<file path="config.mk">
export PLATFORM = asap7
export DESIGN_NAME = serial_frame_seq
export DESIGN_NICKNAME = d
export VERILOG_FILES = /design/src/rtl/serial_frame_pkg.sv /design/src/rtl/frame_shreg.sv /design/src/rtl/serial_frame_seq.sv
export SDC_FILE = /design/constraint.sdc
export NUM_CORES = 1
export LEC_CHECK = 0
export BUFFER_PORTS_ARGS = -buffer_cell BUFx2_ASAP7_75t_R
export CORE_MARGIN = 1.2
export CORE_UTILIZATION = 51
export CORNER = TC
export CTS_CLUSTER_SIZE = 10
export DETAILED_ROUTE_END_ITERATION = 8
export HOLD_SLACK_MARGIN = 15.0
export PLACE_DENSITY = 0.77
export SYNTH_ARGS = -nofsm -noshare
export SYNTH_HDL_FRONTEND = slang
export SYNTH_SLANG_ARGS = --single-unit
</file>
<file path="constraint.sdc">
# times in ps, capacitances in fF
create_clock -name C -period 260 [get_ports C]
set_input_delay 52 -clock C [delete_from_list [all_inputs] [get_ports C]]
set_output_delay 52 -clock C [all_outputs]
set_load 5 [all_outputs]
</file>
<file path="src/rtl/serial_frame_pkg.sv">
// Shared types, reset values and the frame-length clamp for serial_frame_seq.
package serial_frame_pkg;

  typedef enum logic {
    ST_IDLE = 1'b0,
    ST_RUN  = 1'b1
  } state_e;

  localparam state_e STATE_RST = ST_IDLE;
  localparam logic   BIT_RST   = 1'b0;

  // Map a requested frame length onto the legal range 1..dw.
  function automatic int unsigned clamp_len(input int unsigned len, input int unsigned dw);
    if (len == 0)  return 1;
    if (len > dw)  return dw;
    return len;
  endfunction

endpackage

</file>
<file path="src/rtl/frame_shreg.sv">
// DW-bit serial shift register with a running XOR parity of the bits shifted in.
module frame_shreg
  import serial_frame_pkg::*;
#(
  parameter int DW = 8
) (
  input  logic          clk_i,
  input  logic          rst_ni,
  input  logic          clr_i,
  input  logic          shift_en_i,
  input  logic          d_i,
  output logic [DW-1:0] shreg_o,
  output logic          par_o
);

  logic [DW-1:0] shreg_q, shreg_d;
  logic          par_q, par_d;

  // Next value: clear wins over shift, otherwise hold.
  always_comb begin
    // NOTE: every always_comb output gets a default first so no path leaves it unassigned (no latch).
    shreg_d = shreg_q;
    par_d   = par_q;
    if (clr_i) begin
      shreg_d = '0;
      par_d   = BIT_RST;
    end else if (shift_en_i) begin
      shreg_d = {shreg_q[DW-2:0], d_i};
      par_d   = par_q ^ d_i;
    end
  end

  // Shift/parity registers with synchronous active-low reset.
  always_ff @(posedge clk_i) begin
    // NOTE: sequential state uses non-blocking assignments so all registers update from pre-edge values.
    if (!rst_ni) begin
      shreg_q <= '0;
      par_q   <= BIT_RST;
    end else begin
      shreg_q <= shreg_d;
      par_q   <= par_d;
    end
  end

  assign shreg_o = shreg_q;
  assign par_o   = par_q;

endmodule

</file>
<file path="src/rtl/serial_frame_seq.sv">
// Frames a serial bit stream into programmable-length words, strobes each frame end,
// and presents word+parity through a VALID/READY register with sticky overflow.
module serial_frame_seq
  import serial_frame_pkg::*;
#(
  parameter int DW = 8,
  parameter int LW = 4,
  parameter int FW = 8
) (
  input  logic          C,
  input  logic          NR,
  input  logic          EN,
  input  logic [LW-1:0] LEN,
  input  logic          D,
  input  logic          READY,
  input  logic          CLR_OVF,
  output logic [DW-1:0] WORD,
  output logic          PAR,
  output logic          VALID,
  output logic          STROBE,
  output logic          OVF,
  output logic          BUSY,
  output logic [FW-1:0] FCNT
);

  state_e        state_q, state_d;
  logic [LW-1:0] len_q, len_d;
  logic [LW-1:0] cnt_q, cnt_d;
  logic [DW-1:0] word_q, word_d;
  logic          par_q, par_d;
  logic          valid_q, valid_d;
  logic          strobe_q, strobe_d;
  logic          ovf_q, ovf_d;
  logic [FW-1:0] fcnt_q, fcnt_d;

  logic [DW-1:0] shreg;
  logic          shpar;
  logic          sh_clr, sh_en;
  logic          frame_end;
  logic [LW-1:0] len_clamped;
  logic          unused_shreg_msb;

  // The oldest shift bit falls off when the final bit is appended.
  assign unused_shreg_msb = shreg[DW-1];

  assign len_clamped = LW'(clamp_len(32'(LEN), DW));
  assign frame_end   = (state_q == ST_RUN) && (cnt_q == len_q - LW'(1));

  frame_shreg #(.DW(DW)) u_shreg (
    .clk_i      (C),
    .rst_ni     (NR),
    .clr_i      (sh_clr),
    .shift_en_i (sh_en),
    .d_i        (D),
    .shreg_o    (shreg),
    .par_o      (shpar)
  );

  // FSM next state, bit counter, output register, handshake and overflow.
  always_comb begin
    state_d  = state_q;
    len_d    = len_q;
    cnt_d    = cnt_q;
    word_d   = word_q;
    par_d    = par_q;
    valid_d  = valid_q;
    ovf_d    = ovf_q;
    fcnt_d   = fcnt_q;
    strobe_d = 1'b0;
    sh_clr   = 1'b0;
    sh_en    = 1'b0;

    case (state_q)
      ST_IDLE: begin
        if (EN) begin
          state_d = ST_RUN;
          len_d   = len_clamped;
          cnt_d   = '0;
          sh_clr  = 1'b1;
        end
      end
      ST_RUN: begin
        if (frame_end) begin
          // Capture the completed frame including the bit on D this edge.
          word_d   = {shreg[DW-2:0], D};
          par_d    = shpar ^ D;
          fcnt_d   = fcnt_q + FW'(1);
          strobe_d = 1'b1;
          cnt_d    = '0;
          sh_clr   = 1'b1;
          if (EN) len_d = len_clamped;
          else    state_d = ST_IDLE;
        end else begin
          sh_en = 1'b1;
          cnt_d = cnt_q + LW'(1);
        end
      end
      default: state_d = ST_IDLE;
    endcase

    // A completing frame always leaves VALID set; otherwise a transfer clears it.
    if (frame_end)             valid_d = 1'b1;
    else if (valid_q && READY) valid_d = 1'b0;

    // Overwrite of an unconsumed frame beats a simultaneous clear.
    if (frame_end && valid_q && !READY) ovf_d = 1'b1;
    else if (CLR_OVF)                   ovf_d = 1'b0;
  end

  // State and output registers with synchronous active-low reset.
  always_ff @(posedge C) begin
    if (!NR) begin
      state_q  <= STATE_RST;
      len_q    <= '0;
      cnt_q    <= '0;
      word_q   <= '0;
      par_q    <= BIT_RST;
      valid_q  <= BIT_RST;
      strobe_q <= BIT_RST;
      ovf_q    <= BIT_RST;
      fcnt_q   <= '0;
    end else begin
      state_q  <= state_d;
      len_q    <= len_d;
      cnt_q    <= cnt_d;
      word_q   <= word_d;
      par_q    <= par_d;
      valid_q  <= valid_d;
      strobe_q <= strobe_d;
      ovf_q    <= ovf_d;
      fcnt_q   <= fcnt_d;
    end
  end

  assign WORD   = word_q;
  assign PAR    = par_q;
  assign VALID  = valid_q;
  assign STROBE = strobe_q;
  assign OVF    = ovf_q;
  assign BUSY   = (state_q == ST_RUN);
  assign FCNT   = fcnt_q;

endmodule

</file>
# After elaboration in Yosys (flattened, before gate mapping)
# Cells that the tools add are included.
# classes
add_sub_neg,3
mul,0
div,0
magnitude_cmp,1
n_eq_ne,3
n_shift,0
muxes,24
n_bitwise,3
reduce_logical,11
# ops
operator,n
4-bit 2-to-1 mux,7
4-bit case mux with 2 select lines,2
1-bit 2-to-1 mux,13
"8-bit by 1-bit adder with 8-bit output, second input constant",1
"4-bit by 1-bit adder with 4-bit output, second input constant",1
4-bit == test,1
"4-bit greater-than comparator, second input constant",1
1-bit logical AND,4
4-bit logical NOT,1
1-bit case mux with 2 select lines,2
2-bit AND reduction,2
2-bit nonzero test,2
"4-bit by 1-bit subtractor with 4-bit output, second input constant",1
"2-bit by 1-bit != test with 1-bit output, second input constant",1
"2-bit != test, second input constant",1
1-bit NOT,2
2-bit OR reduction,1
1-bit logical NOT,1
1-bit XOR,1
# word_totals
ff_bits,37
latchBits,0
mem_bits_rw,0
rom_bits,0
wordCells,56
memories,0

# Depth between registers and ports, before layout
# Gate-level depths: netlist of run 1.
# depth
ltp_word,8
ltp_mapped,7
ltp_nobuf,5

# By module
# A second synthesis of run 1 with hierarchy kept.
# hier_totals
cells_unflattened,212
area_unflattened_um2,26.477
# modules_own_cells
mod,n_inst,cells_each,area_per_inst_um2,seq_area_each_um2
serial_frame_seq,1,171,21.068,8.456
frame_shreg,1,41,5.409,2.624

# Worst setup path before layout of run 1
# No wires, ideal clock.
# synth_timing
path_type,flip-flop to flip-flop
startpoint,reg len_q[1]
endpoint,reg fcnt_q[6] (netlist: FCNT[6])
setup_ps,20.2
arrival_time_ps,235.1
required_time_ps,239.8
setup_slack_ps,4.7
path_stages_with_launch,7
n_path_buf,1
synth_period_minus_slack_ps,255.3
path_cell_list,DFFHQNx1 -> AND3x1 -> OA211x2 -> BUFx6f -> AND3x4 -> AND4x2 -> OA211x2
# synth_via
elab_chain_len,4
# synth_rtl
element,line_no,source
start: declaration,serial_frame_seq.sv:27,"logic [LW-1:0] len_q, len_d;"
start signal: assignment,serial_frame_seq.sv:124,len_q <= len_d;
4-bit by 1-bit subtractor with 4-bit output,serial_frame_seq.sv:47,assign frame_end = (state_q == ST_RUN) && (cnt_q == len_q - LW'(1));
4-bit == test,serial_frame_seq.sv:47,
1-bit logical AND,serial_frame_seq.sv:47,
2-bit AND reduction (no source line),-,
end signal: assignment,serial_frame_seq.sv:131,fcnt_q <= fcnt_d;
end: declaration,serial_frame_seq.sv:34,"logic [FW-1:0] fcnt_q, fcnt_d;"
# No other way between the ends.
# A chain may end at the register's enable or synchronous reset.

# Worst setup path after layout of run 1
# layout_timing
startpoint,reg len_q[2]
endpoint,reg fcnt_q[6] (netlist: FCNT[6])
# Same word-level chain as after synthesis.

==> results of run 1 <==
## logic make-up after synthesis
family | after synthesis | share of synthesized area, %
xor+xnor | 6 | 3.66
simple gates | 74 | 27.3
buf+inv | 50 | 10.0
flops | 37 | 39.2
compound gates | 50 | 19.8
## routing by layer
layer  global-route usage (%)  vias to the layer above
M7                          0                        -
M6                          0                        0
M5                       2.52                        0
M4                       1.97                       19
M3                       11.4                       95
M2                       14.3                     1024
M1                          -                      802
## cell type report
type                            count  area (µm²)  area share, %
Clock buffer                        7       0.919           2.83
Multi-Input combinational cell    130        14.0           43.1
Inverter                           39        1.71           5.26
Sequential cell                    37        10.8           33.3
Clock inverter                      1      0.0729          0.225
Tap cell                           52        1.52           4.68
Timing Repair Buffer               43        3.44           10.6
## report_power, final
part	internal [mW]	switching [mW]	total (mW)
clock network	0.0662	0.0602	0.126
logic	0.0181	0.0257	0.0438
registers	0.170	0.00179	0.172
total	0.255	0.0876	0.342
## worst register-to-register path, stage delays in order, from the launching register on
cell and delay [ps]:
DFFHQNx1_ASAP7_75t_R 69, XOR2x1_ASAP7_75t_R 30, XNOR2x1_ASAP7_75t_R 33, AND3x4_ASAP7_75t_R 45
AND4x2_ASAP7_75t_R 44, OA211x2_ASAP7_75t_R 27
## state kept, by name, summed over array words and instances, names as in the netlist
signal / cells
OVF: 1
PAR: 1
STROBE: 1
WORD: 8
FCNT: 8
u_shreg.par_o: 1
BUSY: 1
VALID: 1
len_q: 4
cnt_q: 4
u_shreg.shreg_o: 7
## worst paths after layout
path | from | to | slack (ps)
hold reg to reg | FCNT[3] | FCNT[3] | 59
setup reg to reg | len_q[2] | FCNT[6] | 4
hold / removal | CLR_OVF | OVF | 21
setup / recovery | len_q[2] | FCNT[6] | 4
## through the flow
step / area, µm² / worst slack [ps] / power [mW] / instances / TNS, ps
after detailed placement: 31.1 / 2.99 / 0.223 / 298 / 0
after global routing: 32.4 / -3.70 / 0.350 / 309 / -15.6
after floorplan: 27.5 / 4.67 / 0.217 / 217 / 0
after global placement: 31.1 / 4.80 / 0.222 / 298 / 0
final: 32.4 / 3.57 / 0.342 / 309 / 0
after CTS: 32.1 / 0.982 / 0.341 / 306 / 0
## layout by cell type, fill, tap and decap left out, types with 3 or more instances in the layout
cell,synthesis,routed
INVx1_ASAP7_75t_R,39,39
DFFHQNx1_ASAP7_75t_R,37,37
BUFx2_ASAP7_75t_R,6,35
AND3x1_ASAP7_75t_R,25,25
OA211x2_ASAP7_75t_R,18,18
AO21x1_ASAP7_75t_R,18,18
OR3x1_ASAP7_75t_R,16,16
BUFx3_ASAP7_75t_R,2,11
NOR2x1_ASAP7_75t_R,7,7
AND2x2_ASAP7_75t_R,6,6
OA21x2_ASAP7_75t_R,6,6
NAND2x1_ASAP7_75t_R,3,3
==> impl_summary.txt, run 1 <==
----------------------------------------------------
[STA]
  Worst hold-check slack ... 20.6 ps
  Fin. Hold Viols ... 0
  Final Setup Violations ... 0
  Crit share post-route ... 98.6%
  Worst relative slew slack ... 75.6%
  RSZ-0062 raised after global routing ... yes
  Final min period ... 256 ps
  Least-Margin Pin Slew ... 78.1 ps
  Worst clock skew on the final layout ... 4.98 ps
  Max frequency ... 3900 MHz
  Max Slew Vio Count ... 0

[Critical path]
  Startpoint class of the critical path ... register
  Arrival time reported for the critical path endpoint ... 300 ps
  Ordered cell list for the critical path ... XOR2x1, XNOR2x1, AND3x4, AND4x2, OA211x2
  CP delay by family, top ... simple AND/OR/NAND/NOR gates
  Number of cells on the worst reg-to-reg path ... 5
  Data required time at the worst endpoint ... 303 ps
  Stages on worst setup path ... 5
  Maximum fanout count along the critical path ... 13
  Worst Setup Path Type ... reg2reg
  Count of buffer and inverter cells on the critical path ... 0
  Critical Path Max Stage Delay ... 69 ps
  Cell type of the slowest stage on the worst timing path ... DFFHQNx1_ASAP7_75t_R
  Type of destination of the critical path ... register

[Clock network]
  TritonCTS sink count ... 37
  Clock H-tree levels ... 2
  Post-CTS Repair Setup Buffers ... 0
  Number of buffers on the longest clock path ... 2
  Post_cts resized ... 0
  CTS Hold Bufs ... 0
  Clock latency on the worst-skew pair ... 54 ps
  Clock tree from TritonCTS ... built
  Clock edge transition at the registers on the reported setup and hold paths ... 38 ps
  CTS Buf Count ... 5
  Library cell used as clock root buffer ... BUFx2_ASAP7_75t_R

[Final layout]
  Area delta synth->final ... 17.8%
  Layout cell share with drive strength beyond 1 ... 38.1%
  Share of the core filled with cells in the final layout ... 63.3%
  Fillers ... 274
  Antenna diode count ... 0
  Nets ... 266

[Synthesis]
  Synth Net Count ... 227
  Cells after synthesis ... 217
  Post-synth top flop ... DFFHQNx1_ASAP7_75t_R
  Post-synthesis instance area ... 27.5 µm²
  Synth top cells by count ... 39 x INVx1_ASAP7_75t_R, 37 x DFFHQNx1_ASAP7_75t_R, 25 x AND3x1_ASAP7_75t_R
  Sequential cell area fraction in the yosys report ... 39.2%
  Number of different library cells in the post-synthesis netlist ... 34
  Async set-reset flop share out of synthesis ... 0%
  Average instance area after synthesis ... 0.127 µm²
  Count leader, synth ... INVx1_ASAP7_75t_R
  Leading area contributor after synthesis ... DFFHQNx1_ASAP7_75t_R
  Post-synth top area share ... 39.2%
  Number of register bits inferred by synthesis ... 37
  Synth top area cells ... DFFHQNx1_ASAP7_75t_R 39%, AND3x1_ASAP7_75t_R 7.9%, OA211x2_ASAP7_75t_R 7.6%
  Yosys warnings ... 1

[Floorplan]
  Core region area ... 51.2 µm²
  Number of rows in the core area ... 26
  Initial core utilization ... 53.8%
  Horiz. Die Dim ... 9.74 µm
  Number of top-level pins ... 31
  Area of the die ... 94.9 µm²
  Die Y-Extent ... 9.74 µm

[Routing]
  Number of vias in the routed layout ... 1,940
  Post-DR wirelength/cell ... 1.51 µm
  M3 wirelength from detailed routing ... 211 µm
  Initial detailed-routing violation count ... 30
  First-pass iteration count of the detailed router ... 4
  WL M4 ... 32 µm
  DR DRC count ... 0
  Wire length reported by the detailed router ... 468 µm
  Remaining antenna violation count ... 0
  Highest metal layer with signal wires ... M5
  M2 wire length ... 205 µm
  Vias per Instance ... 6.28

[Global route]
  Gr usage total ... 6.21%
  Vias in the first global route ... 1,783
  Global-route wire length before repair ... 787 µm
  Final global-route overflow total ... 0
  Pin count of the biggest net entering global routing ... 28

[Placed design]
  Number of buffers added on ports ... 30
  HPWL after detailed placement ... 347 µm
  Final estimated routing congestion in global placement ... 0.520

[Flow run]
  Count of maximum capacitance violations ... 0

[Pwr]
  Lkg Pwr ... 31.9 nW
  Pwr dens ... 10,600 nW/µm²
  Highest ir drop seen on vdd ... 0.00224 V

[Worst hold path]
  Path type of the worst min-delay path ... in2reg
  Hold path depth ... 3

[Status]
  Run status ... completed

----------------------------------------------------
No activity file was read; power rests on OpenSTA's default activity.
==> run 2: changes to the inputs <==
BUFFER_PORTS_ARGS = -buffer_cell BUFx4_ASAP7_75t_R   (was -buffer_cell BUFx2_ASAP7_75t_R)
==> run 2 against run 1 <==
Net effect:
- worst hold slack gained 8.5 ps
- combinational power grew 2%
- total power shrank 9.5%
- wire length grew 1.7%
- sequential share of layout area shrank 0.24 points
==> impl_summary.txt, run 2 (same netlist as run 1, synthesis figures left out) <==
----------------------------------------------------
[Routing]
  Initial detailed-routing violation count ... 54 (was 30)
  Wire length reported by the detailed router ... 476 µm (was 468 µm)
  DR DRC count ... 0 (unchanged)
  Vias per Instance ... 6.45 (was 6.28)
  First-pass iteration count of the detailed router ... 3 (was 4)
  Remaining antenna violation count ... 0 (unchanged)
  Number of vias in the routed layout ... 1,974 (was 1,940)
  Post-DR wirelength/cell ... 1.56 µm (was 1.51 µm)

[Pwr]
  Switching power total ... 0.0831 mW (was 0.0876 mW)
  Net switching share of the total power ... 26.8% (was 25.6%)
  Overall Power ... 0.310 mW (was 0.342 mW)
  Internal Pwr Total ... 0.227 mW (was 0.255 mW)
  Pwr dens ... 9500 nW/µm² (was 10,600 nW/µm²)
  Portion of total power attributed to sequential cells ... 55.6% (was 50.3%)
  Gate power share ... 14.4% (was 12.8%)
  Highest ir drop seen on vdd ... 0.00203 V (was 0.00224 V)
  Clock power share ... 30.0% (was 36.9%)
  Lkg Pwr ... 33.2 nW (was 31.9 nW)

[Global route]
  Final global-route overflow total ... 0 (unchanged)
  Gr usage total ... 6.47% (was 6.21%)
  Global-route wire length before repair ... 804 µm (was 787 µm)
  Vias in the first global route ... 1,803 (was 1,783)
  Pin count of the biggest net entering global routing ... 27 (was 28)

[Clock network]
  Number of buffers on the longest clock path ... 2 (unchanged)
  Clock H-tree levels ... 2 (unchanged)
  CTS Buf Count ... 5 (unchanged)
  Clock edge transition at the registers on the reported setup and hold paths ... 35 ps (was 38 ps)
  Clock latency on the worst-skew pair ... 53 ps (was 54 ps)
  Clock tree from TritonCTS ... built (unchanged)
  TritonCTS sink count ... 37 (unchanged)
  Post_cts resized ... 0 (unchanged)
  Library cell used as clock root buffer ... BUFx2_ASAP7_75t_R (unchanged)

[Worst hold path]
  Path type of the worst min-delay path ... in2reg (unchanged)

[STA]
  RSZ-0062 raised after global routing ... yes (unchanged)
  Final min period ... 260 ps (was 256 ps)
  Final Setup Violations ... 0 (unchanged)
  Worst clock skew on the final layout ... 4.72 ps (was 4.98 ps)
  Crit share post-route ... 99.9% (was 98.6%)
  Max frequency ... 3850 MHz (was 3900 MHz)
  Worst relative slew slack ... 74.3% (was 75.6%)
  Least-Margin Pin Slew ... 82.4 ps (was 78.1 ps)
  Max Slew Vio Count ... 0 (unchanged)
  Post-route setup TNS ... 0 ps (unchanged)
  Fin. Hold Viols ... 0 (unchanged)

[Floorplan]
  Horiz. Die Dim ... 9.74 µm (unchanged)
  Number of top-level pins ... 31 (unchanged)
  Initial core utilization ... 53.8% (unchanged)
  Core region area ... 51.2 µm² (unchanged)
  Number of rows in the core area ... 26 (unchanged)
  Die Y-Extent ... 9.74 µm (unchanged)
  Area of the die ... 94.9 µm² (unchanged)

[Critical path]
  RR Startpoint ... len_q[1] (was len_q[2])
  Data required time at the worst endpoint ... 302 ps (was 303 ps)
  Arrival time reported for the critical path endpoint ... 301 ps (was 300 ps)
  End of the worst register-to-register path ... FCNT[6] (unchanged)
  Type of destination of the critical path ... register (unchanged)
  Crit. Startpoint ... len_q[1] (was len_q[2])
  Startpoint class of the critical path ... register (unchanged)
  Endpoint of the most critical setup path ... FCNT[6] (unchanged)
  Setup slack of the worst register-to-register path ... 0.3 ps (was 4 ps)
  Worst Setup Path Type ... reg2reg (unchanged)
  Maximum fanout count along the critical path ... 5 (was 13)
  Number of cells on the worst reg-to-reg path ... 5 (unchanged)

[Final layout]
  Commonest non-fill, non-tap cell in the layout ... INVx1_ASAP7_75t_R (unchanged)
  Finished layout cell area ... 32.6 µm² (was 32.4 µm²)
  Layout cell share with drive strength beyond 1 ... 37.4% (was 38.1%)
  Commonest cells after routing, fill and taps aside ... 39 x INVx1_ASAP7_75t_R, 37 x DFFHQNx1_ASAP7_75t_R, 30 x BUFx4_ASAP7_75t_R (was 39 x INVx1_ASAP7_75t_R, 37 x DFFHQNx1_ASAP7_75t_R, 35 x BUFx2_ASAP7_75t_R)
  Nets ... 264 (was 266)
  Area delta synth->final ... 18.7% (was 17.8%)
  Post-route insts no fill ... 306 (was 309)
  Antenna diode count ... 0 (unchanged)

[Placed design]
  Final estimated routing congestion in global placement ... 0.514 (was 0.520)
  Number of buffers added on ports ... 30 (unchanged)
  Placed insts ... 298 (unchanged)
  HPWL after detailed placement ... 352 µm (was 347 µm)
  DP Area ... 31.9 µm² (was 31.1 µm²)

[Status]
  Run status ... completed (unchanged)

[Flow run]
  Count of maximum capacitance violations ... 0 (unchanged)

----------------------------------------------------
==> run 2: changes by cell type in the layout (fill, tap and decap cells not counted) <==
cell	delta
BUFx24_ASAP7_75t_R	-1
BUFx2_ASAP7_75t_R	-30
BUFx4_ASAP7_75t_R	+30
BUFx10_ASAP7_75t_R	+1
BUFx6f_ASAP7_75t_R	-2
BUFx4f_ASAP7_75t_R	-1
==> run 2: worst min-delay path by stage <==
| stage | slack, ps | to | cells past startpoint | startpoint |
|---|---|---|---|---|
| after floorplan | 57 | FCNT[3] | 1 | FCNT[3] |
| after global placement | 59 | FCNT[3] | 1 | FCNT[3] |
| after detailed placement | 59 | FCNT[3] | 1 | FCNT[3] |
| after global routing | 24 | BUSY | 2 | EN |
| final | 29 | BUSY | 2 | EN |
| after CTS | 27 | BUSY | 2 | EN |
==> run 2: layer usage <==
layer	routed length [µm]	track usage, %	part of all wire [%]
M7	0	0	0
M6	0	0	0
M5	16	2.83	3.4
M4	33	1.51	6.9
M3	219	12.1	46
M2	206	15.0	43
==> run 2: area by class of cell <==
| type | instances | area, µm² |
|---|---|---|
| timing repair buffer | 41 | 4.02 |
| tap | 52 | 1.52 |
| multi-input combinational | 130 | 14.0 |
| clock inverter | 1 | 0.0729 |
| clock buffer | 6 | 0.569 |
| sequential | 37 | 10.8 |
| fill | 277 | 18.5 |
| inverter | 39 | 1.71 |
==> run 2: timing repair <==
item / in CTS / in global routing
hold buffers: 0 / 0
setup endpoints to repair: 0 / 6
setup buffers: 0 / 1
==> run 2: power by group through the flow <==
stage / combinational (mW) / sequential, mW / clock, mW
after global routing: 0.0468 / 0.173 / 0.0974
final: 0.0448 / 0.172 / 0.0929
after CTS: 0.0442 / 0.172 / 0.0931
after floorplan: 0.0359 / 0.181 / 0
after detailed placement: 0.0441 / 0.180 / 0
after global placement: 0.0439 / 0.180 / 0
==> run 2: through the flow <==
stage	hold slack, ps	utilization (%)	setup WS (ps)
3_5_place_dp	59.4	62.4	1.51
2_1_floorplan	56.6	-	4.67
5_1_grt	24.3	63.8	-6.26
3_3_place_gp	59.1	62.4	4.58
6_report	29.1	63.8	0.265
4_1_cts	27.3	63.6	0.660
==> run 2: critical path, stage by stage (launching register included) <==
cell and delay (ps):
DFFHQNx1_ASAP7_75t_R 69, AND3x1_ASAP7_75t_R 35, OA211x2_ASAP7_75t_R 44, AND3x4_ASAP7_75t_R 35, AND4x2_ASAP7_75t_R 38, OA211x2_ASAP7_75t_R 27
==> run 3: changes to the inputs <==
CORE_UTILIZATION = 35   (was 51)
PLACE_DENSITY = default   (was 0.77)
SETUP_SLACK_MARGIN = 5.0   (was default)
==> run 3 against run 2 <==
Net effect:
- clock power grew 1%
- critical endpoint unchanged
- clock skew shrank 0.36 ps
- utilization shrank 19 points
- sequential share of layout area shrank 1.2 points
- largest power group unchanged
- combinational power grew 6.7%
==> impl_summary.txt, run 3 (same netlist as run 1, synthesis figures left out) <==
----------------------------------------------------
[Placed design]
  Number of buffers added on ports ... 30 (unchanged)
  Setup slack after placement ... 1.31 ps (was 1.51 ps)
  Placed insts ... 310 (was 298)
  HPWL after detailed placement ... 353 µm (was 352 µm)
  Final estimated routing congestion in global placement ... 0.542 (was 0.514)

[Clock network]
  Number of buffers on the longest clock path ... 2 (unchanged)
  CTS Buf Count ... 5 (unchanged)
  Clock tree from TritonCTS ... built (unchanged)
  Clock edge transition at the registers on the reported setup and hold paths ... 35 ps (about the same)
  Clock H-tree levels ... 2 (unchanged)
  TritonCTS sink count ... 37 (unchanged)
  Library cell used as clock root buffer ... BUFx2_ASAP7_75t_R (unchanged)
  CTS Hold Bufs ... 0 (unchanged)
  Clock latency on the worst-skew pair ... 54 ps (was 53 ps)

[Global route]
  Pin count of the biggest net entering global routing ... 22 (was 27)
  Gr usage total ... 5.13% (was 6.47%)
  M3 GRT Util ... 9.54% (was 12.1%)
  Final global-route overflow total ... 0 (unchanged)
  Global-route wire length before repair ... 833 µm (was 804 µm)
  M4 Resource Use GR ... 1.38% (was 1.51%)
  GR peak layer ... M2 (unchanged)
  GR Layer Usage M2 ... 11.9% (was 15.0%)
  Vias in the first global route ... 1,821 (was 1,803)

[Final layout]
  Antenna diode count ... 0 (unchanged)
  Fillers ... 397 (was 277)
  Area delta synth->final ... 22.9% (was 18.7%)
  Commonest cells after routing, fill and taps aside ... 39 x INVx1_ASAP7_75t_R, 37 x DFFHQNx1_ASAP7_75t_R, 30 x BUFx4_ASAP7_75t_R (unchanged)
  Layout cell share with drive strength beyond 1 ... 39.1% (was 37.4%)
  Commonest non-fill, non-tap cell in the layout ... INVx1_ASAP7_75t_R (unchanged)
  Post-route insts no fill ... 325 (was 306)
  Nets ... 271 (was 264)

[Floorplan]
  Number of rows in the core area ... 32 (was 26)
  Core region area ... 76.0 µm² (was 51.2 µm²)
  Die Y-Extent ... 11.3 µm (was 9.74 µm)
  Horiz. Die Dim ... 11.3 µm (was 9.74 µm)
  Number of top-level pins ... 31 (unchanged)
  Initial core utilization ... 36.2% (was 53.8%)
  Area of the die ... 127 µm² (was 94.9 µm²)

[Critical path]
  Critical Path Max Stage Delay ... 68 ps (was 69 ps)
  Data required time at the worst endpoint ... 302 ps (about the same)
  Arrival time reported for the critical path endpoint ... 299 ps (was 301 ps)
  CP delay by family, top ... simple AND/OR/NAND/NOR gates (unchanged)
  Maximum fanout count along the critical path ... 5 (unchanged)
  Ordered cell list for the critical path ... AND3x1, OA211x2, AND3x4, AND4x2, OA211x2 (unchanged)
  Cell type of the slowest stage on the worst timing path ... DFFHQNx1_ASAP7_75t_R (unchanged)
  Startpoint class of the critical path ... register (unchanged)
  Critical Path Most Common Cell ... OA211x2_ASAP7_75t_R (unchanged)
  Worst Setup Path Type ... reg2reg (unchanged)
  Count of buffer and inverter cells on the critical path ... 0 (unchanged)
  Type of destination of the critical path ... register (unchanged)

[Flow run]
  Count of maximum capacitance violations ... 0 (unchanged)

[Routing]
  First-pass iteration count of the detailed router ... 4 (was 3)
  DR DRC count ... 0 (unchanged)
  Number of vias in the routed layout ... 1,932 (was 1,974)
  Initial detailed-routing violation count ... 57 (was 54)
  Wire length reported by the detailed router ... 515 µm (was 476 µm)
  Vias per Instance ... 5.94 (was 6.45)
  Remaining antenna violation count ... 0 (unchanged)
  Post-DR wirelength/cell ... 1.58 µm (was 1.56 µm)

[STA]
  Final min period ... 256 ps (was 260 ps)
  Worst clock skew on the final layout ... 4.35 ps (was 4.72 ps)
  Fin. Hold Viols ... 0 (unchanged)
  RSZ-0062 raised after global routing ... yes (unchanged)
  Worst hold-check slack ... 27.8 ps (was 29.1 ps)
  Final WS setup ... 3.52 ps (was 0.265 ps)
  Worst relative slew slack ... 75.3% (was 74.3%)
  Least-Margin Pin Slew ... 78.9 ps (was 82.4 ps)
  Max frequency ... 3900 MHz (was 3850 MHz)
  Max Slew Vio Count ... 0 (unchanged)
  Final Setup Violations ... 0 (unchanged)
  Crit share post-route ... 98.6% (was 99.9%)

[Pwr]
  Pwr dens ... 9290 nW/µm² (was 9500 nW/µm²)
  Lkg Pwr ... 34.8 nW (was 33.2 nW)
  Highest ir drop seen on vdd ... 0.00241 V (was 0.00203 V)

[Status]
  Run status ... completed (unchanged)

[Worst hold path]
  Path type of the worst min-delay path ... in2reg (unchanged)

----------------------------------------------------
## run 3: cell types whose count changed in the layout (fill, tap and decap cells not counted), sizes merged
| cell | before | now |
|---|---|---|
| BUF | 47 | 52 |
| NAND2 | 5 | 6 |
| AND3 | 28 | 29 |
## run 3: area by class of cell
type | instances | area (µm²) | area share (%)
Clock buffer | 6 | 0.569 | 1.68
Clock inverter | 1 | 0.0729 | 0.216
Inverter | 39 | 1.71 | 5.04
Multi-Input combinational cell | 132 | 14.2 | 42.0
Sequential cell | 37 | 10.8 | 31.9
Tap cell | 64 | 1.87 | 5.52
Timing Repair Buffer | 46 | 4.61 | 13.6
## run 3: power breakdown
group | internal (mW) | switching, mW | total, mW
sequential | 0.171 | 0.00176 | 0.172
clock | 0.0373 | 0.0568 | 0.0940
combinational | 0.0207 | 0.0271 | 0.0478
## run 3: repair_timing
item / in CTS / in global routing
setup buffers: 3 / 3
resized for setup: 0 / 3
cloned: 1 / 1
endpoints found under the hold margin: 0 / 0
pin swaps: 4 / 17
endpoints found under the setup margin: 2 / 24
## run 3: layer usage
layer | vias up | wire (µm)
M7 | - | 0
M1 | 817 | -
M5 | 0 | 24
M6 | 0 | 0
M2 | 1009 | 216
M4 | 22 | 40
M3 | 84 | 234
## run 3: path summary, 6_finish.rpt
check        slack, ps  endpoint  startpoint  cells past startpoint
max reg2reg          4   FCNT[6]    len_q[2]                      5
min reg2reg         57   FCNT[3]     FCNT[3]                      1
min                 28       OVF     CLR_OVF                      3
max                  4   FCNT[6]    len_q[2]                      5
## run 3: through the flow
stage | util (%) | area [µm²] | power (mW) | TNS (ps)
3_3_place_gp | 42.4 | 32.3 | 0.224 | 0
6_report | 44.5 | 33.8 | 0.314 | 0
4_1_cts | 43.8 | 33.3 | 0.313 | 0
3_5_place_dp | 42.4 | 32.3 | 0.224 | 0
5_1_grt | 44.5 | 33.8 | 0.322 | -2.48
2_1_floorplan | - | 27.5 | 0.217 | 0
## run 3: worst register-to-register path, delay by kind of cell, from the launching register on
family,cells,stage delay (ps)
DFF,1,68
and+or+nand+nor,3,107
AOI/OAI and AO/OA,2,70
